===== config.mk =====
export PLATFORM = ihp-sg13g2
export DESIGN_NAME = pipe_seq_ctrl
export DESIGN_NICKNAME = d
export VERILOG_FILES = /design/src/rtl/seq_pkg.sv /design/src/rtl/inv_hs.sv /design/src/rtl/pipe_seq_ctrl.sv
export SDC_FILE = /design/constraint.sdc
export NUM_CORES = 1
export LEC_CHECK = 0
export ABC_CLOCK_PERIOD_IN_PS = 3850
export BUFFER_PORTS_ARGS = -buffer_cell sg13g2_buf_4
export CAP_MARGIN = 30
export CORE_AREA = 18 18 141 113
export DETAILED_ROUTE_END_ITERATION = 7
export DIE_AREA = 0 0 159 131
export GPL_ROUTABILITY_DRIVEN = 0
export SLEW_MARGIN = 40
export SYNTH_ARGS = -nofsm -noshare
export SYNTH_HDL_FRONTEND = slang
export SYNTH_SLANG_ARGS = --single-unit

===== constraint.sdc =====
create_clock -name clk -period 3.85 [get_ports clk]
set_input_delay 0.77 -clock clk [delete_from_list [all_inputs] [get_ports clk]]
set_output_delay 0.77 -clock clk [all_outputs]
set_load 0.01 [all_outputs]

===== src/rtl/seq_pkg.sv =====
// Shared types and helpers for the serialising-instruction sequencer.
package seq_pkg;

  // Serialising instruction class held in EXE.
  typedef enum logic [1:0] {
    REQ_FENCE   = 2'd0,
    REQ_FENCE_I = 2'd1,
    REQ_SFENCE  = 2'd2,
    REQ_WFI     = 2'd3
  } seq_req_e;

  // Sequencer states.
  typedef enum logic [2:0] {
    IDLE    = 3'd0,
    DRAIN   = 3'd1,
    IC_INV  = 3'd2,
    TLB_INV = 3'd3,
    WFI     = 3'd4,
    RESTART = 3'd5
  } seq_state_e;

  // Width of a counter that must reach to_cycles-1 (to_cycles >= 2).
  function automatic int drain_cnt_w(input int to_cycles);
    return $clog2(to_cycles);
  endfunction

  localparam int DRAIN_TO_DEFAULT = 256;
  localparam int DRAIN_CNT_W      = drain_cnt_w(DRAIN_TO_DEFAULT);

  // Where a sequence goes once the LSU has drained.
  function automatic seq_state_e drain_target(input seq_req_e t);
    seq_state_e s;
    case (t)
      REQ_FENCE_I: s = IC_INV;
      REQ_SFENCE:  s = TLB_INV;
      REQ_WFI:     s = WFI;
      default:     s = RESTART;
    endcase
    return s;
  endfunction

endpackage


===== src/rtl/inv_hs.sv =====
// Level/pulse invalidate handshake: start raises req, the ack pulse drops it.
// An ack arriving while req is low is ignored.
module inv_hs (
  input  logic clk,
  input  logic rst,
  input  logic start_i,
  input  logic ack_i,
  output logic req_o,
  output logic done_o
);

  logic req_q;

  // Request level: set on start, cleared by the matching ack.
  always_ff @(posedge clk or posedge rst) begin
    if (rst) begin
      req_q <= 1'b0;
    end else if (start_i) begin
      req_q <= 1'b1;
    end else if (ack_i) begin
      req_q <= 1'b0;
    end
  end

  assign req_o  = req_q;
  assign done_o = req_q & ack_i;

endmodule


===== src/rtl/pipe_seq_ctrl.sv =====
// Sequencer for FENCE / FENCE.I / SFENCE.VMA / WFI held in EXE.
// Stalls the front of the pipe, drains the LSU, runs invalidate handshakes
// or parks in WFI, and finishes with a one-cycle restart pulse at req_pc+4.
// Handshakes: ic_inv_req/tlb_inv_req are levels held until a one-cycle ack
// pulse; an ack with no outstanding request has no effect.
module pipe_seq_ctrl
  import seq_pkg::*;
#(
  parameter int XLEN     = 32,
  parameter int DRAIN_TO = 256
) (
  input  logic            clk,
  input  logic            rst,
  input  logic            req_valid,
  input  seq_req_e        req_type,
  input  logic [XLEN-1:0] req_pc,
  input  logic            sb_empty,
  input  logic            lsu_busy,
  input  logic            ic_inv_ack,
  input  logic            tlb_inv_ack,
  input  logic            irq_pending,
  input  logic            trap_en,
  output logic            seq_hazard,
  output logic            ic_inv_req,
  output logic            tlb_inv_req,
  output logic            irq_block,
  output logic            wfi_sleep,
  output logic            pipe_restart_en,
  output logic [XLEN-1:0] restart_pc,
  output logic            drain_fault,
  output seq_state_e      dbg_state
);

  localparam int               CNT_W    = drain_cnt_w(DRAIN_TO);
  localparam logic [CNT_W-1:0] CNT_LAST = CNT_W'(DRAIN_TO - 1);

  seq_state_e      state_q, state_d;
  seq_req_e        type_q;
  logic [CNT_W-1:0] drain_cnt_q, drain_cnt_d;
  logic [XLEN-1:0] restart_pc_q;

  logic accept;
  logic drained;
  logic drain_timeout;
  logic ic_start, ic_done;
  logic tlb_start, tlb_done;

  assign drained = sb_empty & ~lsu_busy;

  // State register, drain counter and latched request.
  always_ff @(posedge clk or posedge rst) begin
    if (rst) begin
      state_q      <= IDLE;
      type_q       <= REQ_FENCE;
      drain_cnt_q  <= '0;
      restart_pc_q <= '0;
    end else begin
      state_q     <= state_d;
      drain_cnt_q <= drain_cnt_d;
      if (accept) begin
        type_q       <= req_type;
        restart_pc_q <= req_pc + XLEN'(4);
      end
    end
  end

  // Next-state logic; a trap in DRAIN aborts, drain completion beats timeout.
  always_comb begin
    state_d       = state_q;
    accept        = 1'b0;
    drain_timeout = 1'b0;
    unique case (state_q)
      IDLE: begin
        if (req_valid && !trap_en) begin
          accept  = 1'b1;
          state_d = DRAIN;
        end
      end
      DRAIN: begin
        if (trap_en) begin
          state_d = IDLE;
        end else if (drained) begin
          state_d = drain_target(type_q);
        end else if (drain_cnt_q == CNT_LAST) begin
          drain_timeout = 1'b1;
          state_d       = IDLE;
        end
      end
      IC_INV: begin
        if (ic_done) state_d = RESTART;
      end
      TLB_INV: begin
        if (tlb_done) state_d = RESTART;
      end
      WFI: begin
        if (trap_en) begin
          state_d = IDLE;
        end else if (irq_pending) begin
          state_d = RESTART;
        end
      end
      RESTART: state_d = IDLE;
      default: state_d = IDLE;
    endcase
    drain_cnt_d = (state_q == DRAIN && state_d == DRAIN) ? drain_cnt_q + 1'b1 : '0;
    ic_start    = (state_q == DRAIN) && (state_d == IC_INV);
    tlb_start   = (state_q == DRAIN) && (state_d == TLB_INV);
  end

  inv_hs u_ic_hs (
    .clk     (clk),
    .rst     (rst),
    .start_i (ic_start),
    .ack_i   (ic_inv_ack),
    .req_o   (ic_inv_req),
    .done_o  (ic_done)
  );

  inv_hs u_tlb_hs (
    .clk     (clk),
    .rst     (rst),
    .start_i (tlb_start),
    .ack_i   (tlb_inv_ack),
    .req_o   (tlb_inv_req),
    .done_o  (tlb_done)
  );

  // Output decode from state; the stall covers the accept cycle combinationally.
  always_comb begin
    seq_hazard      = (state_q != IDLE) | req_valid;
    irq_block       = ic_inv_req | tlb_inv_req;
    wfi_sleep       = (state_q == WFI);
    pipe_restart_en = (state_q == RESTART);
    restart_pc      = restart_pc_q;
    drain_fault     = drain_timeout;
    dbg_state       = state_q;
  end

endmodule


---- Word-level counts from Yosys, hierarchy flattened ----
Cells that the tools add are included.
word-level totals
  input port bits ......................... 43
  register bits after elaboration ......... 47
cells by class
  add/subtract/negate cells ............... 2
  reduce and logical (&&, ||, !) cells .... 9
  mux-type cells .......................... 21
  bitwise logic cells ..................... 6
  equality and inequality tests ........... 12
operator list
  operator                                                          number
  32-bit by 3-bit adder with 32-bit output (second input constant)  1
  3-bit 2-to-1 mux                                                  8
  3-bit one-hot mux with 5 select lines                             1
  3-bit by 2-bit == test with 1-bit output (second input constant)  4
  1-bit 2-to-1 mux                                                  10
  3-bit one-hot mux with 3 select lines                             1
  8-bit by 1-bit adder with 8-bit output (second input constant)    1
  8-bit == test (second input constant)                             1
  8-bit 2-to-1 mux                                                  1
  3-bit by 1-bit == test with 1-bit output (second input constant)  2
  3-bit == test (second input constant)                             2
  2-bit == test (second input constant)                             2
  1-bit logical AND                                                 4
  2-bit nonzero test                                                2
  1-bit bitwise AND                                                 3
  3-bit zero test                                                   1
  3-bit nonzero test                                                1
  2-bit by 1-bit == test with 1-bit output (second input constant)  1
  1-bit OR                                                          2
  1-bit zero test                                                   1
  1-bit NOT                                                         1

---- Depth between registers and ports, before layout ----
Gate-level depths: netlist (run 1).
  word-level depth ........................ 8
  depth in mapped cells ................... 6

---- Modules after synthesis ----
From an unflattened synthesis (run 1), not the netlist that was laid out.
unflattened totals
  cell total of the unflattened synthesis .. 257
  area, all modules ....................... 4467.0 um^2
by module, submodules not included
  module         instances  area an instance (um^2)  cells an instance
  pipe_seq_ctrl  1          4300.1                   247
  inv_hs         2          83.5                     5

---- Worst setup path after synthesis (run 1) ----
Ideal clock, no wire load.
  path kind ............................... input port to output port
  start point ............................. input trap_en
  end point ............................... output drain_fault
  stages .................................. 3
  buffers on the path ..................... 0
  data arrival time ....................... 1.163 ns
  path slack .............................. 1.917 ns
  path through ............................ nor2_1 > nand3_1 > nor2_1
between the ends
  word-level cells in the longest chain between the ends .. 2
RTL lines
  item                line                 source
  start: declaration  pipe_seq_ctrl.sv:22  input logic trap_en,
  1-bit 2-to-1 mux    pipe_seq_ctrl.sv:80  if (trap_en) begin
  1-bit 2-to-1 mux    pipe_seq_ctrl.sv:72  unique case (state_q)
  end: declaration    pipe_seq_ctrl.sv:30  output logic drain_fault,
Every way passes these cells.

---- Final worst setup path (run 1) ----
Same ends and word-level chain as after synthesis.

==> results_dict.tcl, run 1 <==
set metrics [dict create \
    cts_buffers 9 \
    number_of_antenna_violations_at_the_first_check_in_global_routing 0 \
    tritoncts "built" \
    post_synth.cell_area_avg_um2 17.2 \
    finish.cell_count_without_fillers 359 \
    rsz0062_at_grt "no" \
    detail_route.iter0.violations 85 \
    worst_supply_voltage_drop_on_vdd_v 0.00415 \
    max_cap_violations 0 \
    combinational_family_with_the_most_area_after_synthesis "simple AND/OR/NAND/NOR gates" \
    area_growth_syn_to_layout_pct 31.7 \
    via_per_inst 5.79 \
    max-slew-margin-rel 0.851 \
    rr_endpoint "restart_pc[4]" \
    critical_path_arrival_ns 1.37 \
    final_max_slew_viol_count 0 \
    post_cts.repair.setup_buffers 0 \
    postSynth.topFlopCell "sg13g2_dfrbpq_1" \
    metal3_wirelength_mm 4.37 \
    synth_seq_area_share 0.523 \
    floorplan.rows 24 \
    fin_skew_ns 0.00462 \
    crit_path_max_incr_delay_ns 0.23 \
    cp_max_fo 6 \
    grt_pass1_wl_mm 14.2 \
    core_mm2 0.0111 \
    total_power_divided_by_cell_area_mw_per_mm2 276 \
    hp-class "flop to flop" \
    dpl_cell_area_mm2 0.00566 \
    synthTopCellsByArea "sg13g2_dfrbpq_1 (52%), sg13g2_xor2_1 (9.9%), sg13g2_nand2_1 (7.6%)" \
    slowest_stage "sg13g2_nand3_1" \
    worst_pin_slew_ns 0.373 \
    nFillCells 626 \
    syn_area_mm2 0.00440 \
    critical_path_cell_count 5 \
    n_antenna_cell 0 \
    final_nets 403 \
    cellLeakagePower_nw 372 \
    vias_in_the_first_global_route 2272 \
    synth_largest_type_area_fraction 0.523 \
    wl_metal4_um 58 \
    min_delay_path_depth 2 \
    tap_cells 0 \
    setup_tns_ns 0 \
    ff2ff_setup_slack_ns 2.36 \
    final_design_area_no_fill_mm2 0.00580 \
    cts-root-buf "sg13g2_buf_4" \
    synth_compound_gate_area_share 0.0804 \
    synth.net_count 299 \
    initial_utilization 0.396 \
    cts-root-to-sink-buffers 2 \
    grt_util_all_layers 0.0598 \
    worst_setup_path_endpoint "drain_fault" \
    setup.worst_path.start_class "primary input" \
    finalPower_mw 1.60 \
    preCtsSetupSlack_ns 1.71 \
    port_buffers 84 \
    required_ns 3.08 \
    crit-reg2reg-launch "dbg_state[0]" \
    cts_hold_buf 0 \
    postSynthRegisterBits 47 \
    fin_worst_hold_slack_ns 0.287 \
    grt_overflow 0 \
    clk_transition_reported_paths_ns 0.05 \
    critPathBufInv 2 \
    fmaxAchievable_mhz 466 \
    critical-path-top-delay-family "simple AND/OR/NAND/NOR gates" \
    die-area_mm2 0.0208 \
    worst-setup-path-type "primary input to output pin" \
    dp_hpwl_mm 7.39 \
    crit_path_start "trap_en" \
    drc_errors 0 \
    totalWireLength_mm 8.85 \
    yosys.area.top_type "sg13g2_dfrbpq_1" \
    cts_repair_resize_count 0 \
    avgRoutedWirePerCell_um 24.7 \
    ys_warn_count 1 \
    synth-simple-area-share 0.231 \
    synth_most_common_cell "sg13g2_dfrbpq_1" \
    fin_crit_sh 0.557 \
    placed_insts 349 \
    synth.top_cells.by_count "sg13g2_dfrbpq_1 (47), sg13g2_nand2_1 (46), sg13g2_o21ai_1 (34), sg13g2_xor2_1 (30)" \
    clk_latency_ns 0.23 \
    dr_total_vias 2080 \
    post-route-worst-setup-slack_ns 1.71 \
    floorplan.die.height_um 131 \
    synth_cells 256 \
    mux_cell_area_share_after_synthesis 0.0165 \
    cp_cell_sequence "buf_4 -> nor2_1 -> nand3_1 -> nor2_1 -> buf_4" \
    status "finished clean" \
    maxUsedRoutingLayer "Metal4" \
    synth_cell_type_count 27 \
    final_util 0.522 \
    drt-metal2-wl_mm 4.42 \
    fanout_violations 0 \
    number_of_cells_traversed_by_the_worst_register_to_register_path 6 \
    cts_max_level 3 \
    period_minus_slack_ns 2.14 \
    timing.final.setup_violations 0 \
    largest_net_degree_at_the_start_of_global_routing 9 \
    drt_pass1_iterations 4 \
    layout_cell_share_with_drive_strength_beyond_1 0.262 \
    io-pin-count 85 \
    final-hold-violation-count 0 \
    tritoncts_num_sinks 47 \
    ant_nets 0 \
    synth_xor_xnor_area_share 0.122 \
    die_w_um 159 \
    crit_path_end_kind "output pin" \
]
==> worst min-delay path: stages (launching register included) <==
cell,delay (ns)
sg13g2_dfrbpq_1,0.18
sg13g2_nand2_1,0.04
sg13g2_o21ai_1,0.04
==> report_power, final <==
part           total [mW]  internal (mW)  switching, mW
Combinational       0.435          0.245          0.190
Clock               0.191         0.0867          0.104
Sequential          0.971          0.901         0.0698
==> worst min path at each step <==
stage | end | startpoint
after floorplan | drain_cnt_q[0] | drain_cnt_q[0]
after global placement | restart_pc[25] | restart_pc[25]
after detailed placement | restart_pc[27] | restart_pc[27]
after CTS | restart_pc[27] | restart_pc[27]
after global routing | restart_pc[27] | restart_pc[27]
final | restart_pc[2] | restart_pc[2]
==> kinds of logic (layout without fill, tap and decap cells) <==
logic type / Yosys count / after routing
AND/OR/NAND/NOR: 116 / 116
multiplexers: 4 / 4
AO/OA/AOI/OAI: 38 / 38
buffers and inverters: 14 / 117
flip-flops: 47 / 47
XOR/XNOR: 37 / 37
==> metal layers <==
metal | vias to the layer above | track usage
Metal1 | 1115 | -
Metal2 | 947 | 0.138
Metal3 | 18 | 0.105
Metal4 | 0 | 0
Metal5 | - | 0
==> placed cells by master, fill, tap and decap left out <==
cell type        instances
sg13g2_buf_4            93
sg13g2_dfrbpq_1         47
sg13g2_nand2_1          46
sg13g2_o21ai_1          34
sg13g2_xor2_1           30
sg13g2_buf_1            19
sg13g2_nor2_1           15
sg13g2_nand3_1          15
sg13g2_nand4_1          11
sg13g2_and2_1            8
sg13g2_xnor2_1           7
sg13g2_and4_1            6
sg13g2_nand2b_1          5
sg13g2_inv_1             5
sg13g2_mux2_1            4
sg13g2_nor2b_1           3
sg13g2_a21oi_1           2
sg13g2_and3_1            2
sg13g2_nor3_2            1
sg13g2_nor3_1            1
sg13g2_a221oi_1          1
sg13g2_a21o_1            1
sg13g2_nor4_1            1
sg13g2_or4_1             1
sg13g2_or2_1             1
==> sequential cells by signal, indices dropped and copies added, names as in the netlist <==
signal          count
u_ic_hs.req_o       1
drain_cnt_q         8
type_q              2
restart_pc         32
dbg_state           3
u_tlb_hs.req_o      1
==> layout make-up <==
cell class | count | area, µm² | area share
flip-flops and latches | 47 | 2300 | 0.397
multi-input cells | 195 | 1980 | 0.341
repair buffers | 103 | 1360 | 0.234
clock buffers | 9 | 131 | 0.0225
inverters | 4 | 21.8 | 0.00376
clock inverters | 1 | 5.44 | 0.000939
No activity file was read; power rests on OpenSTA's default activity.
==> run 2, diff against run 1 <==
ABC_CLOCK_PERIOD_IN_PS = 2200   (was 3850)
clock period = 2.2 ns   (was 3.85 ns; I/O delays follow)
==> run 2 against run 1 <==
Worst hold slack improved by 0.0023 ns. Sequential power up 75%. Cell area grew 0.25%. Clock skew grew 0.0018 ns. Total power rose by 75%. Final cell count grew 0.56%. Non-clock buffer count up 2. Register-to-register slack got worse by 1.4 ns. Clock power up 75%. Critical path depth decreased by 1. Combinational power grew 77%. Highest routed layer unchanged.
==> results_dict.tcl, run 2 (synthesis gave the netlist of run 1 again) <==
set metrics [dict create \
    crit_path_start "dbg_state[0]" \
    grt_overflow 0 \
    fin_worst_hold_slack_ns 0.289 \
    final_common_cell "sg13g2_buf_4" \
    tap_cells 0 \
    seq_power_share 0.606 \
    setup.worst_path.start_class "flop" \
    fin_skew_ns 0.00637 \
    dpl_cell_area_mm2 0.00568 \
    rsz0062_at_grt "no" \
    clockPowerShare 0.120 \
    drt_pass1_iterations 4 \
    power_switching_share 0.230 \
    metal3_wirelength_mm 4.54 \
    io-pin-count 85 \
    final_design_area_no_fill_mm2 0.00581 \
    combinational_power_share 0.275 \
    final_max_slew_viol_count 0 \
    cts_max_level 3 \
    cellLeakagePower_nw 371 \
    period_minus_slack_ns 1.61 \
    hp-class "flop to flop" \
    drc_errors 0 \
    grt_pass1_wl_mm 14.6 \
    critical_path_arrival_ns 1.17 \
    dr_total_vias 2065 \
    fmaxAchievable_mhz 621 \
    clk_transition_reported_paths_ns 0.05 \
    max-slew-margin-rel 0.858 \
    final_nets 405 \
    die-area_mm2 0.0208 \
    floorplan.die.height_um 131 \
    cts_repair_resize_count 0 \
    floorplan.rows 24 \
    crit_path_end_kind "output pin" \
    hold_crit_start "restart_pc[28]" \
    internal-power_mw 2.16 \
    port_buffers 84 \
    timing.final.setup_violations 0 \
    layout.cells.most_common_list "sg13g2_buf_4 (93), sg13g2_dfrbpq_1 (47), sg13g2_nand2_1 (46)" \
    number_of_antenna_violations_at_the_first_check_in_global_routing 0 \
    area_growth_syn_to_layout_pct 32.0 \
    tritoncts_num_sinks 47 \
    post_cts.repair.setup_buffers 0 \
    cts_buffers 9 \
    max_cap_violations 0 \
    tritoncts "built" \
    layout_cell_share_with_drive_strength_beyond_1 0.260 \
    largest_net_degree_at_the_start_of_global_routing 9 \
    power_switching_mw 0.644 \
    setup_tns_ns 0 \
    largest_register_ff_count 32 \
    required_ns 1.76 \
    fin_crit_sh 0.732 \
    final-hold-violation-count 0 \
    worst-setup-path-type "flop to output pin" \
    ant_nets 0 \
    maxUsedRoutingLayer "Metal4" \
    n_antenna_cell 0 \
    wl_metal4_um 25 \
    total_power_divided_by_cell_area_mw_per_mm2 483 \
    cts-root-buf "sg13g2_buf_4" \
    drt-metal2-wl_mm 4.64 \
    crit-reg2reg-launch "dbg_state[2]" \
    finalPower_mw 2.80 \
    dp_hpwl_mm 7.67 \
    worst_supply_voltage_drop_on_vdd_v 0.00762 \
    cts_hold_buf 0 \
    core_mm2 0.0111 \
    detail_route.iter0.violations 115 \
    status "finished clean" \
    cts-root-to-sink-buffers 2 \
    vias_in_the_first_global_route 2260 \
    avgRoutedWirePerCell_um 25.5 \
    cp_max_fo 7 \
    worst_pin_slew_ns 0.355 \
    fanout_violations 0 \
    via_per_inst 5.72 \
    totalWireLength_mm 9.21 \
    clk_latency_ns 0.23 \
    grt_util_all_layers 0.0619 \
    initial_utilization 0.396 \
    die_w_um 159 \
]
run 2: metrics by stage:
stage,worst slack [ns],std cells,utilization
final,0.589,361,0.523
after global routing,0.428,361,0.523
after CTS,0.574,361,0.523
after detailed placement,0.576,351,0.511
after global placement,0.623,351,0.511
after floorplan,0.731,256,-
run 2: cell type report:
cell class,instances,area (µm²)
multi-input cells,195,1980
flip-flops and latches,47,2300
repair buffers,105,1370
inverters,4,21.8
clock inverters,1,5.44
fillers,620,5290
clock buffers,9,131
run 2: worst paths after layout:
path | to | slack [ns] | cells past startpoint
max in group asynchronous | restart_pc[25] | 1.13 | 4
worst min-delay path | restart_pc[28] | 0.29 | 2
worst min register to register | restart_pc[28] | 0.29 | 2
worst max register to register | restart_pc[7] | 0.92 | 6
worst max-delay path | drain_fault | 0.59 | 4
min in group asynchronous | type_q[0] | 0.58 | 2
run 2: power groups by stage:
stage | registers (mW) | clock network (mW) | logic [mW]
after global routing | 1.73 | 0.375 | 0.855
after floorplan | 1.74 | 0 | 0.248
after global placement | 1.71 | 0 | 0.780
final | 1.70 | 0.335 | 0.770
after CTS | 1.70 | 0.346 | 0.791
after detailed placement | 1.72 | 0 | 0.790
run 2: worst max-delay path: stages, from the launching register on:
cell	delay, ns
sg13g2_dfrbpq_1	0.25
sg13g2_nor2b_1	0.19
sg13g2_nand3_1	0.26
sg13g2_nor2_1	0.12
sg13g2_buf_4	0.12
run 2: metal layers:
metal / vias up / global-route usage
Metal3: 10 / 0.109
Metal4: 0 / 0
Metal2: 935 / 0.143
Metal1: 1120 / -
Metal5: - / 0
==> run 3, diff against run 2 <==
ABC_AREA = 1   (was not set)
ABC_CLOCK_PERIOD_IN_PS = 1550   (was 2200)
CORE_AREA = 18 18 141 114   (was 18 18 141 113)
DIE_AREA = 0 0 159 132   (was 0 0 159 131)
clock period = 1.55 ns   (was 2.2 ns; I/O delays follow)
==> run 3 against run 2 <==
Worst hold slack worse by 0.073 ns. Critical path type is now primary input to flop. Critical path depth up 12. Global-route usage up 0.58 points. Critical endpoint is now restart_pc[30]. Combinational power up 56%. Clock power up 45%. Non-clock buffer count up 60. Cell area up 14%. The flow now finishes with violations (setup timing).
==> results_dict.tcl, run 3 <==
set metrics [dict create \
    postSynthRegisterBits 47 \
    period_minus_slack_ns 1.82 \
    cts-root-buf "sg13g2_buf_4" \
    via_per_inst 5.29 \
    tap_cells 0 \
    grt_pass1_wl_mm 16.3 \
    worst_pin_slew_ns 0.232 \
    post_synth.cell_area_avg_um2 14.7 \
    synth.top_cells.by_count "sg13g2_inv_1 (59), sg13g2_dfrbpq_1 (47), sg13g2_nand2_1 (38), sg13g2_nor2_1 (30)" \
    die-area_mm2 0.0210 \
    floorplan.die.height_um 132 \
    dr_total_vias 2485 \
    total_power_divided_by_cell_area_mw_per_mm2 623 \
    cts_max_level 3 \
    finalPower_mw 4.12 \
    status "finished with violations" \
    final_nets 514 \
    yosys.area.top_type "sg13g2_dfrbpq_1" \
    final_max_slew_viol_count 0 \
    timing.final.setup_violations 11 \
    fanout_violations 0 \
    detail_route.iter0.violations 157 \
    synth.net_count 345 \
    final_util 0.572 \
    cp_max_fo 2 \
    worst_supply_voltage_drop_on_vdd_v 0.0137 \
    cts-root-to-sink-buffers 2 \
    tritoncts "built" \
    fin_worst_hold_slack_ns 0.216 \
    metal3_wirelength_mm 4.83 \
    core_mm2 0.0116 \
    fin_crit_sh 1.18 \
    synth_largest_type_area_fraction 0.519 \
    postSynth.topFlopCell "sg13g2_dfrbpq_1" \
    dp_hpwl_mm 8.04 \
    floorplan.rows 25 \
    preCtsSetupSlack_ns -0.486 \
    ant_nets 0 \
    avgRoutedWirePerCell_um 21.7 \
    cts_buffers 9 \
    tritoncts_num_sinks 47 \
    path_common_cell "sg13g2_nor3_2" \
    cp_cell_sequence "buf_16 -> buf_2 -> nand2_2 -> nor3_2 -> nand4_1 -> nor3_2 -> nand4_1 -> nor3_2 -> nand4_1 -> nor3_2 -> nand3_1 -> nor3_2 -> nand3_1 -> nand2_1 -> nand2_1 -> nand2_1" \
    fin_skew_ns 0.00445 \
    final_common_cell "sg13g2_buf_4" \
    synth_cell_type_count 20 \
    wl_metal4_um 134 \
    setup.worst_path.start_class "primary input" \
    initial_utilization 0.384 \
    required_ns 1.66 \
    drt_pass1_iterations 4 \
    synth_cells 302 \
    synthTopCellsByArea "sg13g2_dfrbpq_1 (52%), sg13g2_inv_1 (7.2%), sg13g2_nand2_1 (6.2%)" \
    synth_most_common_cell "sg13g2_inv_1" \
    area_growth_syn_to_layout_pct 49.0 \
    ys_warn_count 1 \
    final-hold-violation-count 0 \
    die_w_um 159 \
    slowest_stage "sg13g2_nand4_1" \
    clk_latency_ns 0.23 \
    max_cap_violations 0 \
    cellLeakagePower_nw 356 \
    hp-class "primary input to flop" \
    totalWireLength_mm 10.2 \
    layout_cell_share_with_drive_strength_beyond_1 0.300 \
    clk_transition_reported_paths_ns 0.05 \
    worst-setup-path-type "primary input to flop" \
    vias_in_the_first_global_route 2678 \
    critical_path_arrival_ns 1.94 \
    setup_tns_ns -1.73 \
    max-slew-margin-rel 0.907 \
    grt_overflow 0 \
    fmaxAchievable_mhz 548 \
    synth_seq_area_share 0.519 \
    io-pin-count 85 \
    port_buffers 84 \
    n_antenna_cell 0 \
    largest_net_degree_at_the_start_of_global_routing 9 \
    largest_register_ff_count 32 \
    crit_path_end_kind "flop" \
    post-route-worst-setup-slack_ns -0.275 \
    rsz0062_at_grt "yes" \
    violations "setup timing" \
    crit_path_max_incr_delay_ns 0.19 \
    drc_errors 0 \
    layout.cells.most_common_list "sg13g2_buf_4 (89), sg13g2_buf_1 (65), sg13g2_inv_1 (52)" \
    grt_util_all_layers 0.0677 \
    drt-metal2-wl_mm 5.21 \
    syn_area_mm2 0.00444 \
    number_of_antenna_violations_at_the_first_check_in_global_routing 0 \
]
run 3: changes by cell type in the layout (fill, tap and decap cells not counted), sizes merged, moves of 8 or more:
cell and delta:
nor3 +23, xor2 -29, nand2 -8, a21oi +18, buf +60, o21ai -16
and2 -8, nor2 +15, inv +55
run 3: report_power, final:
group | switching, mW | internal (mW)
logic | 0.510 | 0.695
registers | 0.185 | 2.25
clock network | 0.269 | 0.216
total | 0.964 | 3.16
run 3: logic make-up after synthesis:
kind of cell,Yosys count,share of synthesized area
AO/OA/AOI/OAI,41,0.0862
buffers and inverters,66,0.0838
XOR/XNOR,12,0.0392
AND/OR/NAND/NOR,133,0.260
multiplexers,3,0.0123
flip-flops,47,0.519
run 3: final cells by class:
| class | count | area [µm²] |
|---|---|---|
| inverters | 59 | 343 |
| clock inverters | 1 | 5.44 |
| clock buffers | 9 | 131 |
| multi-input cells | 189 | 1860 |
| repair buffers | 165 | 1970 |
| fillers | 641 | 4950 |
| flip-flops and latches | 47 | 2310 |
run 3: worst max-delay path, delay by kind of cell:
| kind | cells | cell delay, ns |
|---|---|---|
| buffers and inverters | 2 | 0.12 |
| AND/OR/NAND/NOR | 14 | 1.51 |
run 3: worst paths after layout:
path	startpoint	to	slack (ns)	depth (start not counted)
setup / recovery	req_pc[3]	restart_pc[30]	-0.27	16
hold / removal	req_pc[2]	restart_pc[2]	0.22	2
setup reg to reg	drain_cnt_q[0]	u_tlb_hs.req_o	0.21	18
hold reg to reg	restart_pc[4]	restart_pc[4]	0.29	2
max in group asynchronous	rst	restart_pc[7]	0.81	4
min in group asynchronous	rst	restart_pc[17]	0.43	2
run 3: metal layers:
| layer | vias up | global-route usage | share of wire |
|---|---|---|---|
| Metal3 | 29 | 0.113 | 0.47 |
| Metal5 | - | 0 | 0 |
| Metal2 | 1107 | 0.164 | 0.51 |
| Metal4 | 0 | 0 | 0.013 |
| Metal1 | 1349 | - | - |
run 3: timing repair:
action	4_1_cts	5_1_grt
pin swaps	8	10
cloned	0	0
gates resized for setup	25	12
endpoints found under the setup margin	9	14
setup buffers	23	15
hold buffers	0	0
run 3: through the flow:
step	std cells	cell area, µm²
2_1_floorplan	302	4490
3_3_place_gp	433	6080
3_5_place_dp	433	6080
4_1_cts	466	6530
5_1_grt	470	6620
6_report	470	6620
